File: src/rtl/imem_boot_loader_pkg.sv
`default_nettype none
// +----------------------------------------------------------------------+
// | imem_boot_pkg                                                        |
// | Shared constants and state encoding for the IMEM boot loader.        |
// | Revision: 1.0                                                        |
// +----------------------------------------------------------------------+
package imem_boot_pkg;

   localparam int MEM_NBYTE_DEF = 4096;
   localparam int WORD_BYTES    = 4;
   localparam int BIDX_W        = $clog2(WORD_BYTES);

   typedef enum logic [1:0] {
      ST_IDLE      = 2'd0,
      ST_WAIT_WORD = 2'd1,
      ST_WRITE     = 2'd2,
      ST_DONE      = 2'd3
   } state_t;

endpackage
`default_nettype wire

File: src/rtl/imem_boot_loader_word_byte_serializer.sv
`default_nettype none
// +----------------------------------------------------------------------+
// | word_byte_serializer                                                 |
// | Loads a 32-bit word and emits its bytes LSB first, one per cycle.    |
// | Revision: 1.0                                                        |
// +----------------------------------------------------------------------+
module word_byte_serializer
   import imem_boot_pkg::*;
(
   input  logic              clk,
   input  logic              rst_n,
   input  logic              load,
   input  logic [31:0]       word,
   output logic [7:0]        wbyte,
   output logic [BIDX_W-1:0] bidx,
   output logic              active,
   output logic              last
);

   localparam logic [BIDX_W-1:0] c_last_idx = BIDX_W'(WORD_BYTES - 1);
   localparam logic [BIDX_W-1:0] c_one      = BIDX_W'(1);

   logic [31:0]       r_shift;
   logic [BIDX_W-1:0] r_bidx;
   logic              r_active;

   // Bytes stream out back to back; there is no stall once a word is loaded.
   always_ff @(posedge clk) begin
      if (!rst_n) begin
         r_shift  <= '0;
         r_bidx   <= '0;
         r_active <= 1'b0;
      end else if (load) begin
         r_shift  <= word;
         r_bidx   <= '0;
         r_active <= 1'b1;
      end else if (r_active) begin
         r_shift <= {8'h00, r_shift[31:8]};
         r_bidx  <= r_bidx + c_one;
         if (r_bidx == c_last_idx) begin
            r_active <= 1'b0;
         end
      end
   end

   assign wbyte  = r_shift[7:0];
   assign bidx   = r_bidx;
   assign active = r_active;
   assign last   = r_active && (r_bidx == c_last_idx);

endmodule
`default_nettype wire

File: src/rtl/imem_boot_loader.sv
`default_nettype none
// +----------------------------------------------------------------------+
// | imem_boot_loader                                                     |
// | Streams instruction words into byte-wide IMEM, holds core in reset.  |
// | Revision: 1.0                                                        |
// +----------------------------------------------------------------------+
module imem_boot_loader
   import imem_boot_pkg::*;
#(
   parameter int          MEM_NBYTE = MEM_NBYTE_DEF,
   parameter logic [31:0] BASE_ADDR = 32'h0000_0000,
   parameter int          NW_W      = $clog2(MEM_NBYTE / 4) + 1
)(
   input  logic            clk,
   input  logic            rst_n,
   input  logic            start,
   input  logic [NW_W-1:0] nwords,
   input  logic            s_valid,
   input  logic [31:0]     s_data,
   output logic            s_ready,
   output logic            mem_we,
   output logic [31:0]     mem_addr,
   output logic [7:0]      mem_wdata,
   output logic            cpu_rst_n,
   output logic            busy,
   output logic            done,
   output logic            err
);

   localparam logic [NW_W-1:0] c_max_words = NW_W'(MEM_NBYTE / WORD_BYTES);
   localparam logic [NW_W-1:0] c_one       = NW_W'(1);
   localparam int              c_wa_w      = 32 - BIDX_W;

   state_t            r_state;
   state_t            w_state_next;
   logic [NW_W-1:0]   r_nwords;
   logic [NW_W-1:0]   r_widx;
   logic [c_wa_w-1:0] r_wbase;
   logic              r_err;

   logic              w_accept;
   logic              w_start_ok;
   logic              w_start_bad;
   logic              w_next_word;
   logic              w_ser_last;
   logic              w_ser_active;
   logic [BIDX_W-1:0] w_bidx;
   logic [7:0]        w_byte;

   assign w_accept = s_valid && (r_state == ST_WAIT_WORD);

   always_ff @(posedge clk) begin
      if (!rst_n) begin
         r_state <= ST_IDLE;
      end else begin
         r_state <= w_state_next;
      end
   end

   always_comb begin
      w_state_next = r_state;
      w_start_ok   = 1'b0;
      w_start_bad  = 1'b0;
      w_next_word  = 1'b0;
      case (r_state)
         ST_IDLE, ST_DONE: begin
            if (start) begin
               if ((nwords == '0) || (nwords > c_max_words)) begin
                  w_start_bad  = 1'b1;
                  w_state_next = ST_IDLE;
               end else begin
                  w_start_ok   = 1'b1;
                  w_state_next = ST_WAIT_WORD;
               end
            end
         end
         ST_WAIT_WORD: begin
            if (s_valid) begin
               w_state_next = ST_WRITE;
            end
         end
         ST_WRITE: begin
            if (w_ser_last) begin
               if (r_widx == (r_nwords - c_one)) begin
                  w_state_next = ST_DONE;
               end else begin
                  w_next_word  = 1'b1;
                  w_state_next = ST_WAIT_WORD;
               end
            end
         end
         default: w_state_next = ST_IDLE;
      endcase
   end

   // Word base is latched at acceptance so the byte index forms the low address bits.
   always_ff @(posedge clk) begin
      if (!rst_n) begin
         r_nwords <= '0;
         r_widx   <= '0;
         r_wbase  <= '0;
         r_err    <= 1'b0;
      end else begin
         if (w_start_ok) begin
            r_nwords <= nwords;
            r_widx   <= '0;
            r_err    <= 1'b0;
         end else if (w_start_bad) begin
            r_err    <= 1'b1;
         end
         if (w_next_word) begin
            r_widx <= r_widx + c_one;
         end
         if (w_accept) begin
            r_wbase <= BASE_ADDR[31:BIDX_W] + c_wa_w'(r_widx);
         end
      end
   end

   word_byte_serializer u_ser (
      .clk    (clk),
      .rst_n  (rst_n),
      .load   (w_accept),
      .word   (s_data),
      .wbyte  (w_byte),
      .bidx   (w_bidx),
      .active (w_ser_active),
      .last   (w_ser_last)
   );

   assign s_ready   = (r_state == ST_WAIT_WORD);
   assign busy      = (r_state == ST_WAIT_WORD) || (r_state == ST_WRITE);
   assign done      = (r_state == ST_DONE);
   assign cpu_rst_n = (r_state == ST_DONE);
   assign err       = r_err;
   assign mem_we    = w_ser_active;
   assign mem_addr  = {r_wbase, w_bidx};
   assign mem_wdata = w_byte;

endmodule
`default_nettype wire

File: config.mk
export PLATFORM = ihp-sg13g2
export DESIGN_NAME = imem_boot_loader
export DESIGN_NICKNAME = d
export VERILOG_FILES = /design/src/rtl/imem_boot_loader_pkg.sv /design/src/rtl/imem_boot_loader_word_byte_serializer.sv /design/src/rtl/imem_boot_loader.sv
export SDC_FILE = /design/constraint.sdc
export NUM_CORES = 1
export LEC_CHECK = 0
export ABC_AREA = 1
export BUFFER_PORTS_ARGS = -buffer_cell sg13g2_buf_1
export CAP_MARGIN = 5
export CELL_PAD_IN_SITES_DETAIL_PLACEMENT = 1
export CELL_PAD_IN_SITES_GLOBAL_PLACEMENT = 1
export CORE_AREA = 18 18 160 163
export CTS_CLUSTER_SIZE = 6
export DETAILED_ROUTE_END_ITERATION = 7
export DIE_AREA = 0 0 178 181
export HOLD_SLACK_MARGIN = 0.02
export MAX_ROUTING_LAYER = Metal4
export PLACE_DENSITY = 0.78
export SKIP_LAST_GASP = 1
export SLEW_MARGIN = 20
export SYNTH_ARGS = -nofsm -noshare
export SYNTH_HDL_FRONTEND = slang
export SYNTH_SLANG_ARGS = --single-unit
export TNS_END_PERCENT = 20
File: constraint.sdc
create_clock -name clk -period 1.8 [get_ports clk]
set_input_delay 0.18 -clock clk [delete_from_list [all_inputs] [get_ports clk]]
set_output_delay 0.18 -clock clk [all_outputs]
set_load 0.05 [all_outputs]
File: ihp-sg13g2_excerpts/config.mk
# Some lines of ihp-sg13g2/config.mk
# A value set with ?= is a default, which the design's own settings replace.
export DONT_USE_CELLS += \
sg13g2_lgcp_1 \
sg13g2_sighold \
sg13g2_slgcp_1 \
sg13g2_dfrbp_2
export MIN_ROUTING_LAYER    ?= Metal2
export MAX_ROUTING_LAYER    ?= Metal5
File: ihp-sg13g2_excerpts/tech.lef
# Some lines of ihp-sg13g2/lef/sg13g2_tech.lef
LAYER Metal1
  TYPE ROUTING ;
  DIRECTION HORIZONTAL ;
  PITCH 0.42 ;
  WIDTH 0.16 ;
END Metal1
LAYER Metal2
  TYPE ROUTING ;
  DIRECTION VERTICAL ;
  PITCH 0.48 ;
  WIDTH 0.20 ;
END Metal2
LAYER Metal3
  TYPE ROUTING ;
  DIRECTION HORIZONTAL ;
  PITCH 0.42 ;
  WIDTH 0.20 ;
END Metal3
LAYER Metal4
  TYPE ROUTING ;
  DIRECTION VERTICAL ;
  PITCH 0.48 ;
  WIDTH 0.20 ;
END Metal4
LAYER Metal5
  TYPE ROUTING ;
  DIRECTION HORIZONTAL ;
  PITCH 0.42 ;
  WIDTH 0.20 ;
END Metal5
# Some lines of ihp-sg13g2/lef/sg13g2_stdcell.lef
SITE CoreSite
  CLASS CORE ;
  SIZE 0.48 BY 3.78 ;
END CoreSite
File: ihp-sg13g2_excerpts/setRC.tcl
# Some lines of ihp-sg13g2/setRC.tcl
# kohm/um and pF/um, for estimates until the routed wires are extracted.
set_layer_rc -layer Metal2 -resistance 2.53519E-03 -capacitance 1.69121E-04
set_layer_rc -layer Metal3 -resistance 1.54329E-03 -capacitance 1.82832E-04
set_layer_rc -layer Metal4 -resistance 6.31424E-04 -capacitance 1.66454E-04
set_layer_rc -layer Metal5 -resistance 6.84051E-04 -capacitance 8.57431E-05
set_wire_rc -signal -resistance 2.07259E-03 -capacitance 1.73072E-04
set_wire_rc -clock -resistance 2.48603E-03 -capacitance 1.44812E-04
File: ihp-sg13g2_excerpts/cells.lib
/* Excerpt of the cell library that the flow read, with its values unchanged. It holds, for a
   selection of cell families, the type with the most total area after synthesis of the first run.
   It also covers part of the worst setup path after layout of the first run. Delay tables are given
   for some arcs of that path, cut to the rows and columns near its slews and loads. Other cells,
   attributes and tables are omitted. */
/* ihp-sg13g2/lib/sg13g2_stdcell_typ_1p20V_25C.lib */
library (sg13g2_stdcell_typ_1p20V_25C) {
  delay_model : table_lookup;
  capacitive_load_unit (1,pf);
  leakage_power_unit : "1pW";
  time_unit : "1ns";
  voltage_unit : "1V";
  nom_temperature : 25;
  nom_voltage : 1.2;
  operating_conditions (sg13g2_stdcell_typ_1p20V_25C) {
    process : 1;
    temperature : 25;
    voltage : 1.2;
  }
  lu_table_template (TIMING_DELAY_7x7ds1) {
    variable_1 : input_net_transition;
    variable_2 : total_output_net_capacitance;
  }
  cell (sg13g2_a21oi_1) {
    area : 9.072;
    cell_leakage_power : 114.477;
    pin (Y) {
      direction : "output";
      function : "!((A1*A2)+B1)";
      timing () {
        related_pin : "A1";
        timing_sense : negative_unate;
        timing_type : combinational;
        cell_rise (TIMING_DELAY_7x7ds1) {
          index_1 ("0.0186, 0.0966, 0.174");
          index_2 ("0.001, 0.0234");
          values ( \
            "0.0469102, 0.178703", \
            "0.0726478, 0.211162", \
            "0.0867366, 0.238452" \
          );
        }
      }
    }
    pin (A1) {
      direction : "input";
      capacitance : 0.00301392;
    }
    pin (A2) {
      direction : "input";
      capacitance : 0.00304949;
    }
    pin (B1) {
      direction : "input";
      capacitance : 0.00287829;
    }
  }
  cell (sg13g2_buf_2) {
    area : 9.072;
    pin (X) {
      direction : "output";
      function : "A";
      timing () {
        related_pin : "A";
        timing_sense : positive_unate;
        timing_type : combinational;
        cell_rise (TIMING_DELAY_7x7ds1) {
          index_1 ("0.0186, 0.0966, 0.174");
          index_2 ("0.001, 0.0468");
          values ( \
            "0.0560683, 0.126202", \
            "0.0935084, 0.164723", \
            "0.117733, 0.190429" \
          );
        }
      }
    }
    pin (A) {
      direction : "input";
      capacitance : 0.00261926;
    }
  }
  cell (sg13g2_dfrbpq_1) {
    area : 48.9888;
    cell_leakage_power : 510.516;
    pin (Q) {
      direction : "output";
      function : "IQ";
      timing () {
        related_pin : "CLK";
        timing_sense : non_unate;
        timing_type : rising_edge;
        cell_fall (TIMING_DELAY_7x7ds1) {
          index_1 ("0.0186, 0.0966");
          index_2 ("0.001, 0.0234");
          values ( \
            "0.154285, 0.209118", \
            "0.191894, 0.246853" \
          );
        }
      }
    }
    pin (CLK) {
      direction : "input";
      capacitance : 0.00276968;
    }
    pin (D) {
      direction : "input";
      capacitance : 0.00141962;
    }
    pin (RESET_B) {
      direction : "input";
      capacitance : 0.00508666;
    }
    ff (IQ,IQN) {
      clear : "RESET_B'";
      clocked_on : "CLK";
      next_state : "D";
    }
  }
  cell (sg13g2_nand2_1) {
    area : 7.2576;
    cell_leakage_power : 81.2456;
    pin (Y) {
      direction : "output";
      function : "!(A*B)";
    }
    pin (A) {
      direction : "input";
      capacitance : 0.00288593;
    }
    pin (B) {
      direction : "input";
      capacitance : 0.00297812;
    }
  }
  cell (sg13g2_nand2_2) {
    area : 10.8864;
    pin (Y) {
      direction : "output";
      function : "!(A*B)";
      timing () {
        related_pin : "A";
        timing_sense : negative_unate;
        timing_type : combinational;
        cell_rise (TIMING_DELAY_7x7ds1) {
          index_1 ("0.0186, 0.0966");
          index_2 ("0.001, 0.0468");
          values ( \
            "0.0204448, 0.0866931", \
            "0.0389719, 0.129352" \
          );
        }
      }
    }
    pin (A) {
      direction : "input";
      capacitance : 0.00559162;
    }
    pin (B) {
      direction : "input";
      capacitance : 0.00571313;
    }
  }
  cell (sg13g2_nand3_1) {
    area : 9.072;
    pin (Y) {
      direction : "output";
      function : "!(A*B*C)";
      timing () {
        related_pin : "A";
        timing_sense : negative_unate;
        timing_type : combinational;
        cell_fall (TIMING_DELAY_7x7ds1) {
          index_1 ("0.0186, 0.0966");
          index_2 ("0.001, 0.0234");
          values ( \
            "0.0439296, 0.180243", \
            "0.0694206, 0.217081" \
          );
        }
      }
    }
    pin (A) {
      direction : "input";
      capacitance : 0.00287977;
    }
    pin (B) {
      direction : "input";
      capacitance : 0.00300949;
    }
    pin (C) {
      direction : "input";
      capacitance : 0.00297917;
    }
  }
  cell (sg13g2_nor2_1) {
    area : 7.2576;
    pin (Y) {
      direction : "output";
      function : "!(A+B)";
      timing () {
        related_pin : "B";
        timing_sense : negative_unate;
        timing_type : combinational;
        cell_rise (TIMING_DELAY_7x7ds1) {
          index_1 ("0.0186, 0.0966, 0.174");
          index_2 ("0.001, 0.0234, 0.039");
          values ( \
            "0.0354437, 0.167884, 0.257977", \
            "0.0583183, 0.203188, 0.293381", \
            "0.0706742, 0.236449, 0.327929" \
          );
        }
      }
    }
    pin (A) {
      direction : "input";
      capacitance : 0.00304068;
    }
    pin (B) {
      direction : "input";
      capacitance : 0.00291906;
    }
  }
  cell (sg13g2_o21ai_1) {
    area : 9.072;
    cell_leakage_power : 126.64;
    pin (Y) {
      direction : "output";
      function : "!((A1+A2)*B1)";
    }
    pin (A1) {
      direction : "input";
      capacitance : 0.00337155;
    }
    pin (A2) {
      direction : "input";
      capacitance : 0.0033406;
    }
    pin (B1) {
      direction : "input";
      capacitance : 0.00320963;
    }
  }
  cell (sg13g2_xnor2_1) {
    area : 14.5152;
    pin (Y) {
      direction : "output";
      function : "!(A^B)";
      timing () {
        related_pin : "B";
        timing_sense : non_unate;
        timing_type : combinational;
        cell_rise (TIMING_DELAY_7x7ds1) {
          index_1 ("0.0186, 0.0966");
          index_2 ("0.001, 0.0234");
          values ( \
            "0.04714, 0.18021", \
            "0.0754391, 0.216223" \
          );
        }
      }
    }
    pin (A) {
      direction : "input";
      capacitance : 0.00562179;
    }
    pin (B) {
      direction : "input";
      capacitance : 0.00508831;
    }
  }
}
Yosys cells after proc, flatten, opt, wreduce, memory -nomap -nowiden
Cells that the tools add are included.
Widths: inputs -> output; s select.

word-level totals
  logic and storage cells = 55
  flip-flop bits (word level) = 71
  output and inout port bits = 46
  input bits = 47

operators by class
  $lt $le $gt $ge = 1
  mux-type cells = 22
  bitwise gates (word level) = 1
  equal/unequal tests = 8
  $add $sub $neg = 3
  reductions and logical operators = 12

operator list
  kind                   count
  $mux 32                2
  $mux 11                2
  $mux 1                 13
  $add 11x1->11 const B  1
  $eq 11x11->1           1
  $gt 11x11->1 const B   1
  $logic_not 11->1       1
  $sub 11x1->11 const B  1
  $mux 2                 4
  $eq 2x2->1 const B     3
  $pmux 2 s3             1
  $reduce_or 2->1        3
  $ne 2x2->1 const B     2
  $reduce_bool 2->1      2
  $reduce_and 3->1       1
  $add 2x1->2 const B    1
  $eq 2x1->1 const B     1
  $logic_and 1x1->1      2
  $logic_not 2->1        1
  $logic_or 1x1->1       2
  $ne 2x1->1 const B     1
  $not 1->1              1

Depth between registers and ports, before layout
Gate-level depths: netlist of the first run.

  depth in word-level cells = 7
  mapped depth = 17
  gate-level depth less buffers = 16

Cells and area by module
Synthesis of the first run repeated with hierarchy kept, for this count alone.

unflattened totals
  cell total of the unflattened synthesis = 507
  area total of the unflattened synthesis = 7224.6 um2

by module, submodules not included
  module                instances  area each (um2)  sequential area each (um2)  cells each
  imem_boot_loader      1          3842.9           1763.6                      276
  word_byte_serializer  1          3381.7           1714.6                      231

Least setup slack after synthesis of the first run
Ideal clock, no wire load.

  path kind = flip-flop to flip-flop
  start point = reg r_state[0]
  end point = reg r_nwords[10]
  setup slack = 0.197 ns
  required time = 1.676 ns
  path buffers = 1
  stages on the path, launching flop included = 10
  arrival = 1.479 ns
  clock period less this slack = 1.603 ns
  path through = dfrbpq_1 inv_1 nor2_1 nor2_1 inv_1 nor2_1 nand2_2 buf_1 o21ai_1 a21oi_1

on the way
  cells in the longest elaborated chain, start to end = 3
  elaborated cells on any way between the ends = 4
  classes of those cells = 1 x eq/ne; 1 x mux; 2 x reduce/logical

RTL lines
  element                                        RTL line                 text
  start, declared                                imem_boot_loader.sv:34   state_t r_state;
  start signal, assigned                         imem_boot_loader.sv:56   r_state <= w_state_next;
  $eq 2x2->1 or $logic_not 2->1 (tied branches)  imem_boot_loader.sv:65   case (r_state)
  $reduce_or 2->1 (*)                            imem_boot_loader.sv:65
  $mux 1 (*)                                     imem_boot_loader.sv:65
  end signal, assigned                           imem_boot_loader.sv:105  r_nwords <= nwords;
  end, declared                                  imem_boot_loader.sv:36   logic [NW_W-1:0] r_nwords;

Every way passes the cells marked *; elsewhere a longest branch is shown, timed or not.
A chain may end at the register's enable or synchronous reset.

Final worst setup path of the first run
  start point = reg r_nwords[1]
  end point = reg r_widx[8]

on the way
  cells in the longest elaborated chain, start to end = 6
  elaborated cells on any way between the ends = 7
  classes of those cells = 1 x add/sub; 1 x eq/ne; 4 x mux; 1 x reduce/logical

RTL lines
  element                                       RTL line                 text
  $sub 11x1->11 (*)                             imem_boot_loader.sv:84   if (r_widx == (r_nwords - c_one)) begin
  $eq 11x11->1 (*)                              imem_boot_loader.sv:84
  $mux 1 (*)                                    imem_boot_loader.sv:84
  $mux 1 (*)                                    imem_boot_loader.sv:83   if (w_ser_last) begin
  $mux 1 (*)                                    imem_boot_loader.sv:65
  $mux 11 or $reduce_bool 2->1 (tied branches)  -
  end signal, assigned                          imem_boot_loader.sv:112  r_widx <= r_widx + c_one;
  end, declared                                 imem_boot_loader.sv:37   logic [NW_W-1:0] r_widx;

Marks and branches as above.

The excerpt's cells in the synthesized netlist of the first run
instances and area
  cell type                      count  area (um2)
  dfrbpq_1                       71     3478.2
  a21oi_1                        54     489.9
  nand2_1                        65     471.7
  o21ai_1                        46     417.3
  nor2_1                         37     268.5
  xnor2_1                        16     232.2
  nand3_1                        16     145.2
  nand2_2                        2      21.8
  types not in the excerpt (19)  150    1371.3
  all cells                      457    6896.2

Slew, load and delay along the final worst setup path of the first run
Extracted parasitics: loads include the wires, and delays are computed at the effective capacitance, not at the whole load.

launch
  path kind = flip-flop to flip-flop
  launch clock arrival = 0.2948 ns

arcs
  cell type  arc       edge in and out  wire delay to the input (ns)  slew at the input (ns)  load (pF)  arc delay (ns)
  dfrbpq_1   CLK -> Q  rise -> fall     0.0000                        0.0275                  0.0176     0.1992
  nor2_2     A -> Y    fall -> rise     0.0002                        0.0620                  0.0133     0.0914
  nand3_1    B -> Y    rise -> fall     0.0002                        0.0732                  0.0168     0.1713
  buf_1      A -> X    fall -> fall     0.0002                        0.1601                  0.0036     0.1085
  nand2_1    A -> Y    fall -> rise     0.0000                        0.0265                  0.0060     0.0398
  nand2_1    A -> Y    rise -> fall     0.0001                        0.0427                  0.0057     0.0581
  xnor2_1    B -> Y    fall -> rise     0.0000                        0.0468                  0.0041     0.0759
  nand2_1    B -> Y    rise -> fall     0.0000                        0.0701                  0.0046     0.0675
  nor2_1     B -> Y    fall -> rise     0.0000                        0.0432                  0.0036     0.0587
  nand2_1    A -> Y    rise -> fall     0.0000                        0.0517                  0.0069     0.0667
  nor2_2     B -> Y    fall -> rise     0.0000                        0.0546                  0.0076     0.0625
  nand3_1    B -> Y    rise -> fall     0.0000                        0.0535                  0.0069     0.1017
  nand2_2    A -> Y    fall -> rise     0.0001                        0.0839                  0.0346     0.0990
  buf_2      A -> X    rise -> rise     0.0003                        0.0892                  0.0160     0.1132
  nand3_1    A -> Y    rise -> fall     0.0001                        0.0450                  0.0065     0.0868
  a21oi_1    A1 -> Y   fall -> rise     0.0001                        0.0835                  0.0043     0.0884

at the end point
  arrival = 1.7848 ns
  required time = 1.9641 ns
  setup slack = 0.1793 ns

==> flow_metrics.env, run 1 <==
export IMPL_status="finished, violations left"
export IMPL_violations="max-fanout violations"
export IMPL_dr_first_iter_drc_count=160
export IMPL_drive_above_1_share=0.0507
export IMPL_leakage_nw=700
export IMPL_cellPowerDensity_mw_per_mm2=518
export IMPL_routed_wl_mm=15.1
export IMPL_areaGrowthSynthToFinish_pct=26.8
export IMPL_track_usage=0.0907
export IMPL_grt_pass1_wl_mm=23.9
export IMPL_cts_root_buf="buf_8"
export IMPL_ios=93
export IMPL_ys_types=27
export IMPL_yosys_area_top_type="dfrbpq_1"
export IMPL_crit_arrival_ns=1.78
export IMPL_ff2ff_setup_slack_ns=0.18
export IMPL_final_cell_area_mm2=0.00875
export IMPL_r2r_start="r_nwords[1]"
export IMPL_fmax_mhz=617
export IMPL_antenna_found_initial=0
export IMPL_cts_reportedPaths_clkPinSlew_ns=0.03
export IMPL_ys_top_cells_by_area="dfrbpq_1 (50%), a21oi_1 (7.1%), nand2_1 (6.8%), o21ai_1 (6.1%), buf_1 (5.4%)"
export IMPL_cts_made_buffers=17
export IMPL_synthesis_area_mm2=0.00690
export IMPL_start_util=0.339
export IMPL_worstPathRequired_ns=1.96
export IMPL_die_x_um=178
export IMPL_grt_ovfl_total=0
export IMPL_fin_nets=671
export IMPL_ys_ff_latch=71
export IMPL_h_tree_depth=4
export IMPL_mostFrequentLayoutCells="buf_1 (110), dfrbpq_1 (71), tiehi (71)"
export IMPL_clock_path_buffers=2
export IMPL_min_period_over_period=0.900
export IMPL_cts_tree="done"
export IMPL_crit_type="reg -> reg"
export IMPL_worstPathMaxFanout=8
export IMPL_fin_cells=631
export IMPL_cts_hold_buf=0
export IMPL_switchingPower_w=0.000855
export IMPL_tightest_slew_ns=0.333
export IMPL_cap_violations=0
export IMPL_avgViaCountPerCell=5.23
export IMPL_std_cell_rows=38
export IMPL_power_frac_comb=0.083
export IMPL_syn_area_per_cell_um2=15.1
export IMPL_port_buffers=73
export IMPL_finalCriticalPeriod_ns=1.62
export IMPL_vias=3300
export IMPL_min_path_type="in -> reg"
export IMPL_num_antenna_cells=0
export IMPL_ant_nets=0
export IMPL_post_drt_wl_per_cell_um=24.0
export IMPL_rr_worst_depth=15
export IMPL_crit_end="r_widx[8]"
export IMPL_peakVddDrop_v=0.00534
export IMPL_finalMaxSlewViolations=0
export IMPL_yosysWarningCount=1
export IMPL_post_place_cells=602
export IMPL_critPathLaunch="r_nwords[1]"
export IMPL_dieArea_mm2=0.0322
export IMPL_hpwlAfterDp_mm=12.1
export IMPL_relSlewSlack=0.867
export IMPL_finalSetupViolCount=0
export IMPL_grt_max_degree=17
export IMPL_internal_power_w=0.00368
export IMPL_final_common_cell="buf_1"
export IMPL_dr_pass1_iters=4
export IMPL_drv_fanout=1
export IMPL_synth_top_area_share=0.504
export IMPL_rsz0062_at_grt="yes"
export IMPL_grt_pass1_vias=3589
export IMPL_coreArea_mm2=0.0203
export IMPL_swShare=0.189
export IMPL_clkPwrFrac=0.421
export IMPL_yosysSeqAreaShare=0.504
export IMPL_r2r_end="r_widx[8]"
export IMPL_clk_latency_ns=0.30
export IMPL_cts_num_sinks=71
export IMPL_drcViolationCount=0
export IMPL_endpoint_kind="flip-flop"
export IMPL_tap_cell_count=0
export IMPL_skew_ns=0.00858
export IMPL_seqPwrFrac=0.496
export IMPL_start_kind="flip-flop"
export IMPL_place_gp_congestion=0.606
export IMPL_hold_viol_final=0
export IMPL_synth_cells=457
export IMPL_place_area_mm2=0.00791
export IMPL_fp_dieH_um=181
[cell usage after synthesis, drive strengths merged]
cell and n:
buf 54, xnor2 16, nor2b 1, nor2 41, inv 33, tiehi 1
nor3 5, dfrbpq 71, tielo 1, nand2 67, nand2b 2, o21ai 46
nand3 16, a21oi 54, xor2 3, nand4 2, nor4 3, a221oi 8
and3 8, a22oi 9, a21o 16
[sequential cells by signal (all words and copies together), names as in the netlist]
register / cells
r_nwords: 11
u_ser.bidx: 2
u_ser.r_shift: 32
err: 1
r_wbase: 11
r_state: 2
u_ser.active: 1
r_widx: 11
[cells by family (layout without fill, tap and decap cells)]
family                 count (synthesis)  count (layout)  share of synthesized area
AO/OA/AOI/OAI                        133             133                      0.192
XOR/XNOR                              19              19                     0.0400
buffers and inverters                 87             173                     0.0889
flip-flops                            71              71                      0.504
other                                  2              90                    0.00210
AND/OR/NAND/NOR                      145             145                      0.173
[through the flow]
step	TNS [ns]	setup slack, ns	hold slack (ns)	total power, W	util
floorplan	0	0.197	0.274	0.00254	-
global placement	0	0.210	0.293	0.00262	0.389
detailed placement	0	0.145	0.296	0.00263	0.389
CTS	0	0.102	0.0711	0.00456	0.428
global route	-0.114	-0.0217	0.0580	0.00469	0.430
finish	0	0.179	0.0833	0.00453	0.430
[what timing repair did]
action | in CTS | in global routing
setup buffers | 0 | 3
endpoints found under the setup margin | 0 | 11
endpoints found under the hold margin | 0 | 0
resized for setup | 0 | 3
[power by group through the flow]
| stage | Sequential, W | Combinational (W) | Clock, W |
|---|---|---|---|
| after floorplan | 0.00229 | 0.000252 | 0 |
| after global placement | 0.00227 | 0.000356 | 0 |
| after detailed placement | 0.00227 | 0.000366 | 0 |
| after CTS | 0.00225 | 0.000369 | 0.00194 |
| after global routing | 0.00225 | 0.000423 | 0.00201 |
| final | 0.00225 | 0.000377 | 0.00191 |
[worst min path at each step]
| stage | to | slack, ns | cells after the start | startpoint |
|---|---|---|---|---|
| floorplan | r_nwords[10] | 0.27 | 2 | r_nwords[10] |
| global placement | u_ser.r_shift[9] | 0.29 | 2 | u_ser.r_shift[9] |
| detailed placement | u_ser.r_shift[11] | 0.30 | 2 | u_ser.r_shift[11] |
| CTS | u_ser.r_shift[31] | 0.07 | 3 | s_data[31] |
| global route | u_ser.r_shift[26] | 0.06 | 3 | s_data[26] |
| finish | u_ser.r_shift[26] | 0.08 | 3 | s_data[26] |
[layer usage]
layer,global-route usage,vias to the layer above,wire (um)
Metal1,-,1818,-
Metal5,-,-,0
Metal4,0,0,71
Metal2,0.177,1460,8980
Metal3,0.0946,22,6070
[critical path, stage by stage, from the launching register on]
cell and delay (ns):
dfrbpq_1 0.20, nor2_2 0.09, nand3_1 0.17, buf_1 0.11, nand2_1 0.04, nand2_1 0.06
xnor2_1 0.08, nand2_1 0.07, nor2_1 0.06, nand2_1 0.07, nor2_2 0.06, nand3_1 0.10
nand2_2 0.10, buf_2 0.11, nand3_1 0.09, a21oi_1 0.09
[cell type report]
| type | instances | area, um2 |
|---|---|---|
| sequential | 71 | 3480 |
| fill | 1476 | 11600 |
| clock buffer | 17 | 749 |
| multi-input combinational | 297 | 2800 |
| timing repair buffer | 114 | 835 |
| tie | 90 | 653 |
| clock inverter | 9 | 49.0 |
| inverter | 33 | 181 |
Power figures use the tool's default switching activity.
==> run 2: changes to the inputs <==
- ABC_AREA: 1 -> unset
- CORE_AREA: 18 18 160 163 -> 18 18 164 167
- DIE_AREA: 0 0 178 181 -> 0 0 182 185
- PLACE_DENSITY: 0.78 -> 0.77
==> flow_metrics.env, run 2 <==
export IMPL_status="finished, violations left"
export IMPL_violations="max-fanout violations"
export IMPL_peakVddDrop_v=0.00526
export IMPL_dr_pass1_iters=4
export IMPL_drcViolationCount=0
export IMPL_port_buffers=73
export IMPL_crit_buf_inv=1
export IMPL_crit_arrival_ns=1.89
export IMPL_relSlewSlack=0.897
export IMPL_cts_made_buffers=17
export IMPL_drv_fanout=1
export IMPL_cts_num_sinks=71
export IMPL_synth_top_area_share=0.476
export IMPL_synthesis_area_mm2=0.00731
export IMPL_start_util=0.341
export IMPL_grt_ovfl_total=0
export IMPL_yosys_area_top_type="dfrbpq_1"
export IMPL_min_path_type="in -> reg"
export IMPL_vias=3447
export IMPL_grt_max_degree=17
export IMPL_leakage_nw=751
export IMPL_final_cell_area_mm2=0.00909
export IMPL_tap_cell_count=0
export IMPL_clock_path_buffers=2
export IMPL_netlist_top_cells_count="dfrbpq_1 (71), buf_1 (62), nand2_1 (48)"
export IMPL_avgViaCountPerCell=5.48
export IMPL_cap_violations=0
export IMPL_r2r_start="r_nwords[0]"
export IMPL_mostFrequentLayoutCells="buf_1 (110), tiehi (71), dfrbpq_1 (70)"
export IMPL_coreArea_mm2=0.0214
export IMPL_slowest_delay_ns=0.22
export IMPL_endpoint_kind="flip-flop"
export IMPL_regArea_mm2=0.00348
export IMPL_fmax_mhz=581
export IMPL_grt_pass1_wl_mm=25.9
export IMPL_cts_reportedPaths_clkPinSlew_ns=0.03
export IMPL_cts_tree="done"
export IMPL_postSynth_topFlopCell="dfrbpq_1"
export IMPL_ys_types=35
export IMPL_dieArea_mm2=0.0337
export IMPL_r2r_end="r_widx[10]"
export IMPL_ys_ff_latch=71
export IMPL_cts_root_buf="buf_8"
export IMPL_ff2ff_setup_slack_ns=0.08
export IMPL_regMostFlops="u_ser.r_shift"
export IMPL_finalMaxSlewViolations=0
export IMPL_start_kind="flip-flop"
export IMPL_cp_cell_sequence="nor4_2 -> nand3b_1 -> buf_4 -> mux2_1 -> a221oi_1 -> or4_2 -> nand2b_1 -> a21oi_1 -> a21o_1"
export IMPL_cp_depth=9
export IMPL_areaGrowthSynthToFinish_pct=24.3
export IMPL_yosys_cell_count_top_type="dfrbpq_1"
export IMPL_critical_path_top_delay_family="simple AND/OR/NAND/NOR gates"
export IMPL_multi_input_area_mm2=0.00324
export IMPL_finalSetupViolCount=0
export IMPL_cellPowerDensity_mw_per_mm2=504
export IMPL_largest_reg_flops=32
export IMPL_die_x_um=182
export IMPL_ys_top_cells_by_area="dfrbpq_1 (48%), buf_1 (6.2%), a221oi_1 (5.2%), nand2_1 (4.8%), nor2b_1 (4.1%)"
export IMPL_hold_viol_final=0
export IMPL_dr_first_iter_drc_count=153
export IMPL_antenna_found_initial=0
export IMPL_clk_latency_ns=0.30
export IMPL_tightest_slew_ns=0.258
export IMPL_place_area_mm2=0.00823
export IMPL_num_antenna_cells=0
export IMPL_fp_dieH_um=185
export IMPL_critPathLaunch="r_nwords[0]"
export IMPL_std_cell_rows=39
export IMPL_yosysSeqAreaShare=0.476
export IMPL_fin_nets=669
export IMPL_syn_area_per_cell_um2=15.6
export IMPL_skew_ns=0.00875
export IMPL_cp_slowest_cell="dfrbpq_1"
export IMPL_crit_end="r_widx[10]"
export IMPL_crit_type="reg -> reg"
export IMPL_worstPathRequired_ns=1.97
export IMPL_min_period_over_period=0.956
export IMPL_drive_above_1_share=0.0493
export IMPL_h_tree_depth=4
export IMPL_fill_cells=1549
export IMPL_grt_pass1_vias=3759
export IMPL_timing_hold_ws_ns=0.0589
export IMPL_post_drt_wl_per_cell_um=26.2
export IMPL_rr_worst_depth=9
export IMPL_worstPathMaxFanout=7
export IMPL_yosysWarningCount=1
export IMPL_synth_cells=469
export IMPL_place_gp_congestion=0.619
export IMPL_ant_nets=0
export IMPL_routed_wl_mm=16.5
export IMPL_finalCriticalPeriod_ns=1.72
export IMPL_total_power_w=0.00458
export IMPL_track_usage=0.0947
export IMPL_hpwlAfterDp_mm=13.0
export IMPL_rsz0062_at_grt="yes"
export IMPL_final_common_cell="buf_1"
export IMPL_ios=93
==> run 2: cell types whose count changed after synthesis, moves of 18 or more <==
cell / previous run / this run
nor2b_1: 0 / 33
o21ai_1: 46 / 14
nor3_1: 4 / 29
a21oi_1: 54 / 30
inv_1: 32 / 10
a221oi_1: 8 / 26
==> run 2: worst min path at each step <==
stage | start | to | slack, ns | depth (start not counted)
detailed placement | err | err | 0.28 | 2
floorplan | s_data[24] | u_ser.r_shift[24] | 0.29 | 2
finish | s_data[28] | u_ser.r_shift[28] | 0.06 | 3
global placement | err | err | 0.28 | 2
global route | s_data[26] | u_ser.r_shift[26] | 0.03 | 3
CTS | s_data[31] | u_ser.r_shift[31] | 0.04 | 3
==> run 2: worst reg2reg max path: cells and delay by family (launching register included) <==
kind	cells	stage delay (ns)
mux	1	0.12
compound gates	3	0.43
flops	1	0.22
simple gates	4	0.72
buf+inv	1	0.11
==> run 2: power by group <==
| group | internal (W) | total (W) | switching (W) |
|---|---|---|---|
| logic | 0.000144 | 0.000407 | 0.000263 |
| clock network | 0.00134 | 0.00192 | 0.000576 |
| registers | 0.00222 | 0.00225 | 0.0000307 |
| total | 0.00371 | 0.00458 | 0.000870 |
==> run 2: what timing repair did <==
| action | 4_1_cts | 5_1_grt |
|---|---|---|
| gates resized for setup | 0 | 4 |
| endpoints found under the hold margin | 0 | 0 |
| endpoints found under the setup margin | 0 | 11 |
| setup buffers | 0 | 3 |
| hold buffers | 0 | 0 |
==> run 2: metal layers <==
layer / track usage / routed length [um]
Metal5: - / 0
Metal4: 0 / 255
Metal2: 0.193 / 9940
Metal3: 0.0918 / 6280
==> run 2: final cells by class <==
type / count / area share
flip-flops and latches: 71 / 0.383
multi-input cells: 317 / 0.356
repair buffers: 115 / 0.0950
clock buffers: 17 / 0.0825
tie cells: 90 / 0.0719
inverters: 10 / 0.00599
clock inverters: 9 / 0.00539
==> run 2: cells by family (layout without fill, tap and decap cells) <==
logic type,count (synthesis),after routing,share of synthesized area
DFF,71,71,0.476
muxes,15,15,0.0372
other,2,90,0.00198
and+or+nand+nor,213,213,0.262
buffers and inverters,79,151,0.0811
AOI/OAI and AO/OA,78,78,0.120
xor gates and xnor gates,11,11,0.0218
==> run 2: metrics by stage <==
stage,setup WS (ns),utilization,setup TNS [ns],std cells
after floorplan,0.295,-,0,557
after global routing,-0.0337,0.424,-0.0866,629
after CTS,0.0174,0.421,0,626
final,0.0793,0.424,0,629
after detailed placement,0.0549,0.384,0,600
after global placement,0.174,0.384,0,600
